### config.mk
export PLATFORM = asap7
export DESIGN_NAME = aes_decrypt_round_ctrl
export DESIGN_NICKNAME = d
export VERILOG_FILES = /design/src/rtl/aes_dec_pkg.sv /design/src/rtl/aes_dec_round_timer.sv /design/src/rtl/aes_decrypt_round_ctrl.sv
export SDC_FILE = /design/constraint.sdc
export NUM_CORES = 1
export LEC_CHECK = 0
export ABC_AREA = 1
export BUFFER_PORTS_ARGS = -buffer_cell BUFx2_ASAP7_75t_R
export CORE_UTILIZATION = 25
export CORNER = BC
export CTS_BUF_LIST = BUFx4_ASAP7_75t_R BUFx8_ASAP7_75t_R
export DETAILED_ROUTE_END_ITERATION = 10
export HOLD_SLACK_MARGIN = 3.0
export PLACE_DENSITY = 0.44
export SYNTH_ARGS = -nofsm -noshare
export SYNTH_HDL_FRONTEND = slang
export SYNTH_HIERARCHICAL = 1
export SYNTH_MINIMUM_KEEP_SIZE = 0
export SYNTH_SLANG_ARGS = --single-unit
### constraint.sdc
# times in ps, capacitances in fF
create_clock -name clk -period 320 [get_ports clk]
set_input_delay 32 -clock clk [delete_from_list [all_inputs] [get_ports clk]]
set_output_delay 32 -clock clk [all_outputs]
set_load 5 [all_outputs]
### src/rtl/aes_dec_pkg.sv
// Shared widths, round count and FSM encoding for the AES-128 decrypt sequencer.
package aes_dec_pkg;

  localparam int AES_BLOCK_W = 128;
  localparam int KEY_IDX_W   = 4;
  localparam int NR_AES128   = 10;

  typedef enum logic [2:0] {
    IDLE  = 3'd0,
    ARK0  = 3'd1,
    ISSUE = 3'd2,
    WAIT  = 3'd3,
    DONE  = 3'd4
  } dec_state_e;

  typedef logic [AES_BLOCK_W-1:0] aes_blk_t;

  // AddRoundKey is a plain 128-bit XOR; kept as a function so both uses read alike.
  function automatic aes_blk_t add_round_key(input aes_blk_t s, input aes_blk_t k);
    return s ^ k;
  endfunction

endpackage

### src/rtl/aes_dec_round_timer.sv
// Loadable down-counter; done marks the final cycle of a datapath round wait.
module aes_dec_round_timer #(
  parameter int ROUND_LAT = 2
) (
  input  logic clk,
  input  logic rst_n,
  input  logic clr,
  input  logic load,
  output logic done
);

  localparam int CNT_W = (ROUND_LAT > 1) ? $clog2(ROUND_LAT) : 1;

  logic [CNT_W-1:0] cnt_q;

  // Load ROUND_LAT-1 on issue, then count down to zero and hold there.
  always_ff @(posedge clk or negedge rst_n) begin
    if (!rst_n) begin
      cnt_q <= '0;
    end else if (clr) begin
      cnt_q <= '0;
    end else if (load) begin
      cnt_q <= CNT_W'(ROUND_LAT - 1);
    end else if (cnt_q != '0) begin
      cnt_q <= cnt_q - CNT_W'(1);
    end
  end

  assign done = (cnt_q == '0);

endmodule

### src/rtl/aes_decrypt_round_ctrl.sv
// Iterative AES-128 decryption sequencer driving one shared inverse-round datapath.
module aes_decrypt_round_ctrl
  import aes_dec_pkg::*;
#(
  parameter int NR        = NR_AES128,
  parameter int ROUND_LAT = 2
) (
  input  logic                   clk,
  input  logic                   rst_n,
  input  logic                   flush,
  input  logic                   in_valid,
  output logic                   in_ready,
  input  logic [AES_BLOCK_W-1:0] in_data,
  output logic [KEY_IDX_W-1:0]   key_idx,
  input  logic [AES_BLOCK_W-1:0] key_in,
  output logic                   rnd_start,
  output logic                   rnd_last,
  output logic [AES_BLOCK_W-1:0] rnd_data,
  output logic [AES_BLOCK_W-1:0] rnd_key,
  input  logic [AES_BLOCK_W-1:0] rnd_result,
  output logic                   out_valid,
  input  logic                   out_ready,
  output logic [AES_BLOCK_W-1:0] out_data,
  output logic                   busy
);

  dec_state_e           state, state_nxt;
  aes_blk_t             cap_q;
  aes_blk_t             st_q;
  aes_blk_t             out_q;
  logic [KEY_IDX_W-1:0] rnd_q;
  logic                 tmr_done;
  logic                 in_fire;
  logic                 out_fire;
  logic                 last_wait;
  logic                 in_round;

  assign in_fire   = (state == IDLE) && in_valid && in_ready;
  assign out_fire  = (state == DONE) && out_ready;
  assign last_wait = (state == WAIT) && tmr_done;
  assign in_round  = (state == ISSUE) || (state == WAIT);

  aes_dec_round_timer #(
    .ROUND_LAT (ROUND_LAT)
  ) u_timer (
    .clk   (clk),
    .rst_n (rst_n),
    .clr   (flush),
    .load  (state == ISSUE),
    .done  (tmr_done)
  );

  // Next-state decode; flush overrides every other transition.
  always_comb begin
    state_nxt = state;
    if (flush) begin
      state_nxt = IDLE;
    end else begin
      case (state)
        IDLE:    if (in_fire) state_nxt = ARK0;
        ARK0:    state_nxt = ISSUE;
        ISSUE:   state_nxt = WAIT;
        WAIT:    if (tmr_done) state_nxt = (rnd_q == '0) ? DONE : ISSUE;
        DONE:    if (out_fire) state_nxt = IDLE;
        default: state_nxt = IDLE;
      endcase
    end
  end

  // State register.
  always_ff @(posedge clk or negedge rst_n) begin
    if (!rst_n) state <= IDLE;
    else        state <= state_nxt;
  end

  // Block capture, running state, round counter and plaintext holding register.
  always_ff @(posedge clk or negedge rst_n) begin
    if (!rst_n) begin
      cap_q <= '0;
      st_q  <= '0;
      rnd_q <= KEY_IDX_W'(NR - 1);
      out_q <= '0;
    end else if (!flush) begin
      if (in_fire) cap_q <= in_data;
      if (state == ARK0) begin
        st_q  <= add_round_key(cap_q, key_in);
        rnd_q <= KEY_IDX_W'(NR - 1);
      end
      if (last_wait) begin
        if (rnd_q != '0) begin
          st_q  <= rnd_result;
          rnd_q <= rnd_q - KEY_IDX_W'(1);
        end else begin
          // Final AddRoundKey: key_idx is 0 in this cycle.
          out_q <= add_round_key(rnd_result, key_in);
        end
      end
    end
  end

  // in_ready is gated by rst_n so it is low for the whole reset window.
  assign in_ready  = rst_n && (state == IDLE);
  assign key_idx   = (state == ARK0) ? KEY_IDX_W'(NR) :
                     in_round        ? rnd_q          : '0;
  assign rnd_start = (state == ISSUE);
  assign rnd_last  = in_round && (rnd_q == '0);
  assign rnd_data  = st_q;
  assign rnd_key   = key_in;
  assign out_valid = (state == DONE);
  assign out_data  = out_q;
  assign busy      = (state != IDLE);

endmodule

==> results.ini, run 1 <==
[clock_tree]
cts.htree.levels=2
cts.sink_count=392
cts_buffer_count=52
cts_root_buf=BUFx8_ASAP7_75t_R
tritoncts=done
clkTransAtPathRegs_ps=12
clock_latency_ps=71
clock_tree.buffer_depth=3

[global_route]
grt_start_max_net_pins=82
first_global_vias=28861
grt_first_pass_wirelength_um=17710
globalRoute.totalOverflow=0
track_usage=0.08745

[routing]
final_antenna_net_count=0
wirelength_um=12470
routedWlPerCell_um=2.315
m4_wirelength_um=1141
first_pass_iteration_count_of_the_detailed_router=4
route.m3.wl_um=5846
remaining_design_rule_violation_count=0
detailroute.via_count=32333
post_drt_via_cell_ratio=6.003
drt_first_iter_violations=387
wirelength_m2_um=4950

[placement]
number_of_input_and_output_port_buffers_inserted=781
preCtsSetupSlack_ps=56.98
dp_hpwl_um=9248
finalWeightedCongestion=0.5595

[pwr]
seq_power_share=0.282
power.net_switching_mw=4.716
power.static_leakage_nw=294.5
vdd.ir_drop.worst_mv=6.339
switching_share=0.4241
pwr-share-comb=0.553
finalPower_mw=11.12
power_density_nw_per_um2=20470
internal_power_mw=6.402
pwr-share-clk=0.165

[synth]
synth-main-ff-cell=DFFASRHQNx1_ASAP7_75t_R
share_of_flip_flops_with_an_asynchronous_set_or_reset_after_synthesis=1.000
biggest_area_contributors_in_the_synthesized_netlist=DFFASRHQNx1_ASAP7_75t_R 40%, XOR2x2_ASAP7_75t_R 11%, NOR2x1_ASAP7_75t_R 9.2%, OAI21x1_ASAP7_75t_R 8.3%, AOI21x1_ASAP7_75t_R 8.1%
yosysSeqAreaShare=0.3982
synthMostInstantiatedCell=INVx1_ASAP7_75t_R
synth_cell_type_count=25
post-synth-top-area-fraction=0.3982
yosys_register_bits=392
syn_area_um2=373.2
ys.warnings.count=33
synth_top_cell_by_area=DFFASRHQNx1_ASAP7_75t_R
synth_common_cells=656 x INVx1_ASAP7_75t_R, 394 x NOR2x1_ASAP7_75t_R, 392 x DFFASRHQNx1_ASAP7_75t_R
synth_area_per_cell_um2=0.1331
post_syn_instances=2804

[floorplan]
placeableCoreArea_um2=1478
io_pins=782
die_area_um2=1651
fp.dieW_um=40.63
placement_rows=142
initial_utilization=0.2524
fp.dieH_um=40.63

[setup_path]
cp_data_arrival_time_ps=271
setup.worst_path.class=reg2out
timing.critical_path.from_type=flip-flop
timing.critical_path.fanout_max=44
critPathCaptureType=primary output
timing.critical_path.required_ps=288

[sta]
rsz0062_at_grt=no
maxClockFrequency_mhz=3300
final-setup-viol-count=0
setup_ws_ps=16.92
count_of_pins_over_their_slew_limit=0
timing_worst_slew_pin_value_ps=251.5
fin_tns_setup_ps=0
hold_violations=0
timing.clock.skew_ps=6.275
final.period_utilization=0.9471
min_period_ps=303.1
max-slew-margin-rel=0.2139

[final_layout]
layout.filler_cells=7744
layout.core_utilization=0.3674
insertedDiodeCount=0
growth_of_design_area_from_synthesis_to_finish_pct=45.55
seqCellArea_um2=148.6
final_nets=5381
post_route_cells_drive_above_1_share=0.4761
multi_input_area_um2=172.3

[outcome]
outcome=completed

[hold_path]
min_path_type=in2reg

[run]
cap_viol_max_count=0

## power groups by stage
stage	registers, mW	logic, mW	clock network (mW)
floorplan	3.12	4.40	0
finish	3.13	6.15	1.83
global placement	3.17	5.55	0
global route	3.17	6.48	1.94
detailed placement	3.17	5.56	0
CTS	3.13	6.10	1.87
## critical path: stages (launching register included)
cell	delay (ps)
DFFASRHQNx1_ASAP7_75t_R	51
NAND2x1_ASAP7_75t_R	25
NOR2x2_ASAP7_75t_R	16
BUFx8_ASAP7_75t_R	34
AND2x4_ASAP7_75t_R	29
BUFx2_ASAP7_75t_R	20
## final timing paths
check | endpoint | slack (ps) | from | depth (start not counted)
max | rnd_last | 17 | rnd_q[1] | 5
max reg2reg | rnd_data[21] | 34 | rnd_q[1] | 8
min in group asynchronous | out_data[6] | 15 | rst_n | 5
min | rnd_data[6] | 8 | rnd_result[6] | 6
min reg2reg | rnd_q[1] | 44 | rnd_q[1] | 1
max in group asynchronous | out_data[81] | 140 | rst_n | 7
## layout make-up
class                   instances  share of cell area
multi-input cells            1464              0.3172
well taps                     356             0.01911
repair buffers               2030              0.2791
clock inverters                 9            0.001101
inverters                     660             0.05345
clock buffers                  83             0.02486
flip-flops and latches        392              0.2736
tie cells                     392             0.03157
## stage by stage
step	hold slack [ps]	cell area (µm²)	std cells
2_1_floorplan	6.208	390.2	3194
3_3_place_gp	37.36	445.6	4151
3_5_place_dp	37.19	445.6	4151
4_1_cts	-16.14	521.6	5091
5_1_grt	2.876	543.1	5386
6_report	8.113	543.1	5386
## timing repair
action	CTS	global route
endpoints found under the setup margin	1	1
pin swaps	0	2
setup buffers	0	1
resized for setup	1	1
hold buffers	849	294
endpoints found under the hold margin	546	168
## logic make-up (layout without fill, tap and decap cells)
kind of cell	Yosys count	in the layout	synth area share
flip-flops	392	392	0.3982
other	2	392	0.0002344
XOR/XNOR	256	256	0.1100
AND/OR/NAND/NOR	548	548	0.1546
AO/OA/AOI/OAI	660	660	0.1959
buffers and inverters	946	2782	0.1410
## registers in the layout (all words and copies together) (netlist names)
name and flops:
state 3, cap_q 128, rnd_q 4, u_timer/cnt_q 1
out_data 128, rnd_data 128
## metal layers
metal  up-vias  share of wire  GRT usage
M1       12283              -          -
M2       17828           0.40     0.2017
M3        1719           0.47     0.1740
M4         503          0.092    0.03033
M5           0          0.042    0.02168
M6           0              0          0
M7           -              0          0
## cell usage in the layout, fill, tap and decap left out, types with 2 or more instances in the layout
cell type	Yosys	routed
INVx1_ASAP7_75t_R	656	656
AOI21x1_ASAP7_75t_R	260	260
BUFx3_ASAP7_75t_R	17	73
BUFx4_ASAP7_75t_R	2	15
BUFx2_ASAP7_75t_R	221	1922
TIEHIx1_ASAP7_75t_R	2	392
BUFx6f_ASAP7_75t_R	17	32
AO21x1_ASAP7_75t_R	133	133
INVx4_ASAP7_75t_R	1	2
INVx3_ASAP7_75t_R	0	2
NAND3x1_ASAP7_75t_R	3	2
DFFASRHQNx1_ASAP7_75t_R	392	392
NOR3x1_ASAP7_75t_R	129	129
NAND2x1_ASAP7_75t_R	10	9
INVx2_ASAP7_75t_R	3	7
OAI21x1_ASAP7_75t_R	266	266
INVx5_ASAP7_75t_R	0	2
NOR2x1_ASAP7_75t_R	394	392
AND3x1_ASAP7_75t_R	4	4
NOR2x2_ASAP7_75t_R	2	4
BUFx8_ASAP7_75t_R	0	71
AND2x2_ASAP7_75t_R	4	3
XOR2x2_ASAP7_75t_R	256	256
Note: power is estimated with default switching activity, not from simulation.
==> inputs of run 2 (changes only) <==
CAP_MARGIN = 20   (was not set)
CORE_UTILIZATION = 60   (was 25)
PLACE_DENSITY = 0.95   (was 0.44)
==> run 2 against run 1 <==
Effect of this change: utilization increased by 44 points; count of clock-buffer cells in the layout decreased by 16; clock power decreased by 14%; maximum frequency decreased by 3.3%; non-clock buffer count decreased by 512; hold slack got worse by 0.29 ps; flip-flop and latch count unchanged; wire length increased by 12%; worst setup slack got worse by 10 ps; largest cell class unchanged.
==> results.ini, run 2 (synthesized netlist as in run 1, its figures left out) <==
[setup_path]
regToRegEndpoint=cap_q[82]
timing.critical_path.fanout_max=15  ; -66%
launch_point_of_the_worst_reg_to_reg_path=state[0]
cp_cell_sequence=INVx1 > OR3x4 > BUFx3 > INVx1 > AO21x1 > BUFx2
timing.reg2reg.setup_slack_ps=43  ; +8 ps
critPathCaptureType=primary output
timing.critical_path.from_type=flip-flop
critical_path.most_common_cell=INVx1_ASAP7_75t_R
timing.critical_path.required_ps=288  ; about the same
cp_data_arrival_time_ps=281  ; +10 ps
cp_slowest_cell=OR3x4_ASAP7_75t_R
r2r.worst_path.cells=8  ; unchanged
critical-path-max-stage-delay_ps=51  ; about the same
setup.worst_path.class=reg2out

[clock_tree]
clkTransAtPathRegs_ps=14  ; +2 ps
cts.htree.levels=2  ; unchanged
clock_latency_ps=67  ; -3 ps
tritoncts=done
cts_buffer_count=45  ; -13%
cts_root_buf=BUFx8_ASAP7_75t_R
ctsResizeCount=0  ; -1
cts.sink_count=392  ; unchanged
clock_tree.buffer_depth=3  ; unchanged

[sta]
final-setup-viol-count=0  ; unchanged
final.period_utilization=0.9791  ; +0.03201
fin_tns_setup_ps=0  ; unchanged
whs_ps=7.822  ; -0.2908 ps
timing.clock.skew_ps=5.995  ; -0.2795 ps
timing_worst_slew_pin_value_ps=262.0  ; +10.47 ps
maxClockFrequency_mhz=3192  ; -3.3%
min_period_ps=313.3  ; +10.24 ps
max-slew-margin-rel=0.1812  ; -0.03273
hold_violations=0  ; unchanged
count_of_pins_over_their_slew_limit=0  ; unchanged
rsz0062_at_grt=no

[routing]
wirelength_um=13910  ; +12%
routedWlPerCell_um=2.970  ; +28%
detailroute.via_count=35152  ; +8.7%
route.m3.wl_um=6963  ; +19%
maxUsedRoutingLayer=M7
drt_first_iter_violations=809  ; +110%
wirelength_m2_um=3219  ; -35%
post_drt_via_cell_ratio=7.508  ; +25%
final_antenna_net_count=0  ; unchanged
remaining_design_rule_violation_count=0  ; unchanged
m4_wirelength_um=2659  ; +130%
first_pass_iteration_count_of_the_detailed_router=6  ; +2

[floorplan]
io_pins=782  ; unchanged
initial_utilization=0.6035  ; +0.3510
fp.dieW_um=26.94  ; -34%
placement_rows=92  ; -35%
fp.dieH_um=26.94  ; -34%
placeableCoreArea_um2=618.4  ; -58%
die_area_um2=725.7  ; -56%

[final_layout]
growth_of_design_area_from_synthesis_to_finish_pct=33.21
post_route_cells_drive_above_1_share=0.4142  ; -0.06196
final_nets=4862  ; -9.6%
leading_cell_types_in_the_layout_fill_and_taps_excluded=1425 x BUFx2_ASAP7_75t_R, 656 x INVx1_ASAP7_75t_R, 392 x NOR2x1_ASAP7_75t_R, 392 x DFFASRHQNx1_ASAP7_75t_R, 392 x TIEHIx1_ASAP7_75t_R
mostFrequentLayoutCell=BUFx2_ASAP7_75t_R
insertedDiodeCount=0  ; unchanged
layout.cells.non_filler=4682  ; -13%
layout.filler_cells=1470  ; -81%
multi_input_area_um2=172.2  ; about the same
seqCellArea_um2=148.6  ; unchanged

[hold_path]
min_path_type=in2reg
hold-path-endpoint=rnd_data[31]
worst_hold_path.num_cells=5  ; -1
startpoint_of_the_lowest_slack_hold_path=key_in[31]

[global_route]
track_usage=0.2240  ; +0.1366
globalRoute.totalOverflow=0  ; unchanged
grt_first_pass_wirelength_um=20150  ; +14%
first_global_vias=32927  ; +14%
grt_start_max_net_pins=91  ; +11%

[placement]
dp_hpwl_um=7701  ; -17%
finalWeightedCongestion=0.6061  ; +8.3%
dp_cells=3960  ; -4.6%
number_of_input_and_output_port_buffers_inserted=781  ; unchanged

[outcome]
outcome=completed

[pwr]
power_density_nw_per_um2=21650  ; +5.8%
vdd.ir_drop.worst_mv=8.396  ; +32%
power.static_leakage_nw=261.3  ; -11%

[run]
cap_viol_max_count=0  ; unchanged

run 2: worst max path at each step:
stage          startpoint           end  slack, ps  cells past startpoint
2_1_floorplan    state[1]      cap_q[0]         99                      8
3_3_place_gp     state[1]  rnd_data[83]         59                      7
3_5_place_dp     state[1]  rnd_data[81]         54                      7
4_1_cts          state[0]    key_idx[3]         11                      5
5_1_grt          state[1]    key_idx[3]          2                      6
6_report         state[1]    key_idx[3]          7                      6
run 2: metal layers:
metal	vias up	global-route usage
M3	5171	0.4800
M6	4	0
M4	991	0.09300
M5	16	0.09718
M1	11233	-
M7	-	0.0006889
M2	17737	0.4282
run 2: through the flow:
stage	util	instance area [µm²]	power, mW	setup slack (ps)
6_report	0.8039	497.1	10.76	6.681
3_5_place_dp	0.7093	438.6	8.607	54.35
3_3_place_gp	0.7093	438.6	8.499	58.97
5_1_grt	0.8039	497.1	10.91	2.290
2_1_floorplan	-	390.2	7.522	99.10
4_1_cts	0.8033	496.8	10.33	10.79
run 2: worst max-delay path, delay by kind of cell, from the launching register on:
family / cells / cell delay, ps
compound gates: 1 / 17
buf+inv: 4 / 94
flops: 1 / 44
simple gates: 1 / 51
run 2: timing repair:
| item | CTS | global route |
|---|---|---|
| setup endpoints to repair | 2 | 2 |
| setup buffers | 1 | 3 |
| endpoints found under the hold margin | 423 | 1 |
| pin swaps | 0 | 0 |
| hold buffers | 645 | 1 |
run 2: final cells by class:
class / instances / share of cell area
repair buffers: 1518 / 0.2287
clock inverters: 5 / 0.0006746
tie cells: 392 / 0.03449
inverters: 660 / 0.05840
well taps: 184 / 0.01079
clock buffers: 67 / 0.02153
multi-input cells: 1464 / 0.3465
flip-flops and latches: 392 / 0.2989
run 2: power by group:
group | total, mW | internal, mW | switching (mW)
registers | 3.21 | 2.77 | 0.437
clock network | 1.57 | 0.853 | 0.715
logic | 5.99 | 2.21 | 3.78
==> inputs of run 3 (changes only) <==
SYNTH_HIERARCHICAL = not set   (was 1)
SYNTH_MINIMUM_KEEP_SIZE = not set   (was 0)
==> run 3 against run 2 <==
Effect of this change: the flow now finishes with violations (max-slew violations, negative setup slack); register-to-register slack worse by 150 ps; via count up 1.4%; cell area up 1.9%; critical path type is now reg2reg; largest cell class unchanged; highest routed layer unchanged.
==> results.ini, run 3 <==
[sta]
timing_worst_slew_pin_value_ps=456.7  ; +194.7 ps
timing.clock.skew_ps=4.849  ; -1.147 ps
max-slew-margin-rel=-0.4273  ; -0.6084
count_of_pins_over_their_slew_limit=46  ; +46
final-setup-viol-count=47  ; +47
setup_ws_ps=-102.7  ; -109.3 ps
maxClockFrequency_mhz=2366  ; -26%
min_period_ps=422.7  ; +109.3 ps
hold_violations=0  ; unchanged
final.period_utilization=1.321  ; +0.3417

[routing]
post_drt_via_cell_ratio=7.471  ; -0.49%
final_antenna_net_count=0  ; unchanged
first_pass_iteration_count_of_the_detailed_router=5  ; -1
wirelength_um=14300  ; +2.9%
remaining_design_rule_violation_count=0  ; unchanged
drt_first_iter_violations=606  ; -25%
routedWlPerCell_um=2.998  ; +0.96%
detailroute.via_count=35639  ; +1.4%

[final_layout]
growth_of_design_area_from_synthesis_to_finish_pct=33.58
leading_cell_types_in_the_layout_fill_and_taps_excluded=1492 x BUFx2_ASAP7_75t_R, 653 x INVx1_ASAP7_75t_R, 426 x OAI21x1_ASAP7_75t_R
final_cell_area_um2=506.6  ; +1.9%
insertedDiodeCount=0  ; unchanged
layout.filler_cells=1566  ; +6.5%
layout.cells.non_filler=4770  ; +1.9%
seqCellArea_um2=148.6  ; unchanged
mostFrequentLayoutCell=BUFx2_ASAP7_75t_R
post_route_cells_drive_above_1_share=0.4204  ; +0.006173
final_nets=4902  ; +0.82%
multi_input_area_um2=176.9  ; +2.7%

[setup_path]
critPathCaptureType=flip-flop
crit_family=buffers and inverters
critical_path.n_buffers_inverters=2  ; -2
cp_data_arrival_time_ps=474  ; +192 ps
timing.critical_path.fanout_max=62  ; +47
cp_slowest_cell=BUFx4_ASAP7_75t_R
cp_cell_sequence=NAND2x1 > NOR2x2 > BUFx6f > BUFx4 > NOR3x1 > NOR2x1 > AOI21x1
timing.critical_path.from_type=flip-flop
setup.worst_path.class=reg2reg
timing.critical_path.required_ps=371  ; +83 ps
critical-path-max-stage-delay_ps=93  ; +42 ps

[clock_tree]
cts_root_buf=BUFx8_ASAP7_75t_R
cts_buffer_count=47  ; +4.4%
clkTransAtPathRegs_ps=12  ; -2 ps
tritoncts=done
cts.sink_count=392  ; unchanged
cts.htree.levels=2  ; unchanged
clock_latency_ps=68  ; about the same
clock_tree.buffer_depth=3  ; unchanged

[synth]
biggest_area_contributors_in_the_synthesized_netlist=DFFASRHQNx1_ASAP7_75t_R 39%, OAI21x1_ASAP7_75t_R 13%, XOR2x2_ASAP7_75t_R 9.4%, AOI21x1_ASAP7_75t_R 8.0%, INVx1_ASAP7_75t_R 7.6%
yosysSeqAreaShare=0.3918  ; -0.006399
synth_common_cells=655 x INVx1_ASAP7_75t_R, 426 x OAI21x1_ASAP7_75t_R, 392 x DFFASRHQNx1_ASAP7_75t_R
post_syn_instances=2804  ; unchanged
share_of_flip_flops_with_an_asynchronous_set_or_reset_after_synthesis=1.000  ; unchanged
synth_cell_type_count=29  ; +16%
synth_xor_xnor_area_share=0.1083  ; -0.001768
dominant_combinational_cell_family_by_area_after_synthesis=compound AO/OA/AOI/OAI gates
synthMostInstantiatedCell=INVx1_ASAP7_75t_R
yosys_register_bits=392  ; unchanged
synth_area_per_cell_um2=0.1353  ; +1.6%
ys.warnings.count=1  ; -97%
post-synth-top-area-fraction=0.3918  ; -0.006399
syn_area_um2=379.3  ; +1.6%
area_fraction_in_compound_gates_after_synthesis=0.2124  ; +0.01654
synth-main-ff-cell=DFFASRHQNx1_ASAP7_75t_R
synth_simple_gate_area_frac=0.1452  ; -0.009405
synth_top_cell_by_area=DFFASRHQNx1_ASAP7_75t_R
yosys.area_share.adder=0  ; unchanged

[floorplan]
io_pins=782  ; unchanged
placeableCoreArea_um2=623.7  ; +0.87%
fp.dieW_um=27.14  ; +0.75%
placement_rows=92  ; unchanged
fp.dieH_um=27.14  ; +0.75%
initial_utilization=0.6080  ; +0.004580
die_area_um2=736.6  ; +1.5%

[global_route]
first_global_vias=33096  ; +0.51%
globalRoute.totalOverflow=0  ; unchanged
grt_start_max_net_pins=135  ; +48%
grt_first_pass_wirelength_um=20430  ; +1.4%
track_usage=0.2264  ; +0.002389

[outcome]
violations=max-slew violations, negative setup slack
outcome=finished with violations

[hold_path]
min_path_type=in2reg

[placement]
postPlaceCellArea_um2=442.3  ; +0.84%
number_of_input_and_output_port_buffers_inserted=781  ; unchanged
finalWeightedCongestion=0.5924  ; -2.3%
dp_cells=3979  ; +0.48%
dp_hpwl_um=7814  ; +1.5%

[pwr]
power.static_leakage_nw=268.2  ; +2.7%
pwr-share-comb=0.556  ; about the same
power.net_switching_mw=4.983  ; +1.1%
seq_power_share=0.294  ; -0.004
vdd.ir_drop.worst_mv=9.629  ; +15%
internal_power_mw=5.879  ; +0.74%
pwr-share-clk=0.150  ; +0.004
switching_share=0.4587  ; +0.0009406
power_density_nw_per_um2=21440  ; -0.98%
finalPower_mw=10.86  ; +0.92%

[run]
cap_viol_max_count=0  ; unchanged

==> run 3: cell families (layout without fill, tap and decap cells) <==
kind of cell	after synthesis	after routing
simple gates	515	515
flops	392	392
compound gates	692	692
xor+xnor	256	256
other cells	1	392
buf+inv	948	2292
==> run 3: cell type report <==
type | instances | share of cell area
Clock inverter | 2 | 0.0002878
Sequential cell | 392 | 0.2933
Timing Repair Buffer | 1558 | 0.2299
Inverter | 659 | 0.05730
Tie cell | 392 | 0.03384
Multi-Input combinational cell | 1463 | 0.3493
Tap cell | 231 | 0.01330
Clock buffer | 73 | 0.02276
==> run 3: path summary, 6_finish.rpt <==
path / from / cells after the start / to / slack [ps]
max in group asynchronous: rst_n / 5 / out_data[120] / 176
hold reg to reg: out_data[42] / 1 / out_data[42] / 39
min in group asynchronous: rst_n / 4 / cap_q[49] / 16
hold / removal: key_in[53] / 5 / rnd_data[53] / 8
setup reg to reg: rnd_q[0] / 7 / rnd_data[49] / -103
setup / recovery: rnd_q[0] / 7 / rnd_data[49] / -103
==> run 3: metal layers <==
layer / share of wire / up-vias / routed length (µm) / global-route usage
M7: 0.00084 / - / 12 / 0.001748
M6: 0.0014 / 10 / 20 / 0.0005914
M5: 0.080 / 36 / 1144 / 0.1010
M1: - / 11344 / - / -
M3: 0.50 / 5147 / 7169 / 0.4890
M4: 0.19 / 1056 / 2709 / 0.09867
M2: 0.23 / 18046 / 3246 / 0.4194
==> run 3: what timing repair did <==
| item | CTS | global route |
|---|---|---|
| endpoints found under the setup margin | 0 | 42 |
| hold endpoints to repair | 411 | 3 |
| gates resized for setup | 0 | 3 |
| hold buffers | 712 | 1 |
| setup buffers | 0 | 1 |
==> run 3: metrics by stage <==
step / hold slack, ps / setup WS (ps) / util / setup TNS [ps]
after floorplan: 6.208 / 103.3 / - / 0
after detailed placement: 37.55 / 43.91 / 0.7091 / 0
final: 8.276 / -102.7 / 0.8122 / -2411
after global routing: 4.190 / -91.64 / 0.8122 / -1996
after CTS: 3.256 / 9.175 / 0.8111 / 0
after global placement: 37.36 / 49.95 / 0.7091 / 0
==> run 3: power groups by stage <==
stage | Combinational, mW | Sequential [mW] | Clock, mW
final | 6.04 | 3.19 | 1.63
after detailed placement | 5.47 | 3.16 | 0
after global placement | 5.39 | 3.14 | 0
after global routing | 6.15 | 3.21 | 1.66
after floorplan | 4.50 | 3.09 | 0
after CTS | 5.71 | 3.13 | 1.58
==> run 3: worst register-to-register path, stage by stage, from the launching register on <==
cell                     delay (ps)
DFFASRHQNx1_ASAP7_75t_R          55
NAND2x1_ASAP7_75t_R              30
NOR2x2_ASAP7_75t_R               24
BUFx6f_ASAP7_75t_R               27
BUFx4_ASAP7_75t_R               231
NOR3x1_ASAP7_75t_R               17
NOR2x1_ASAP7_75t_R               15
AOI21x1_ASAP7_75t_R              11
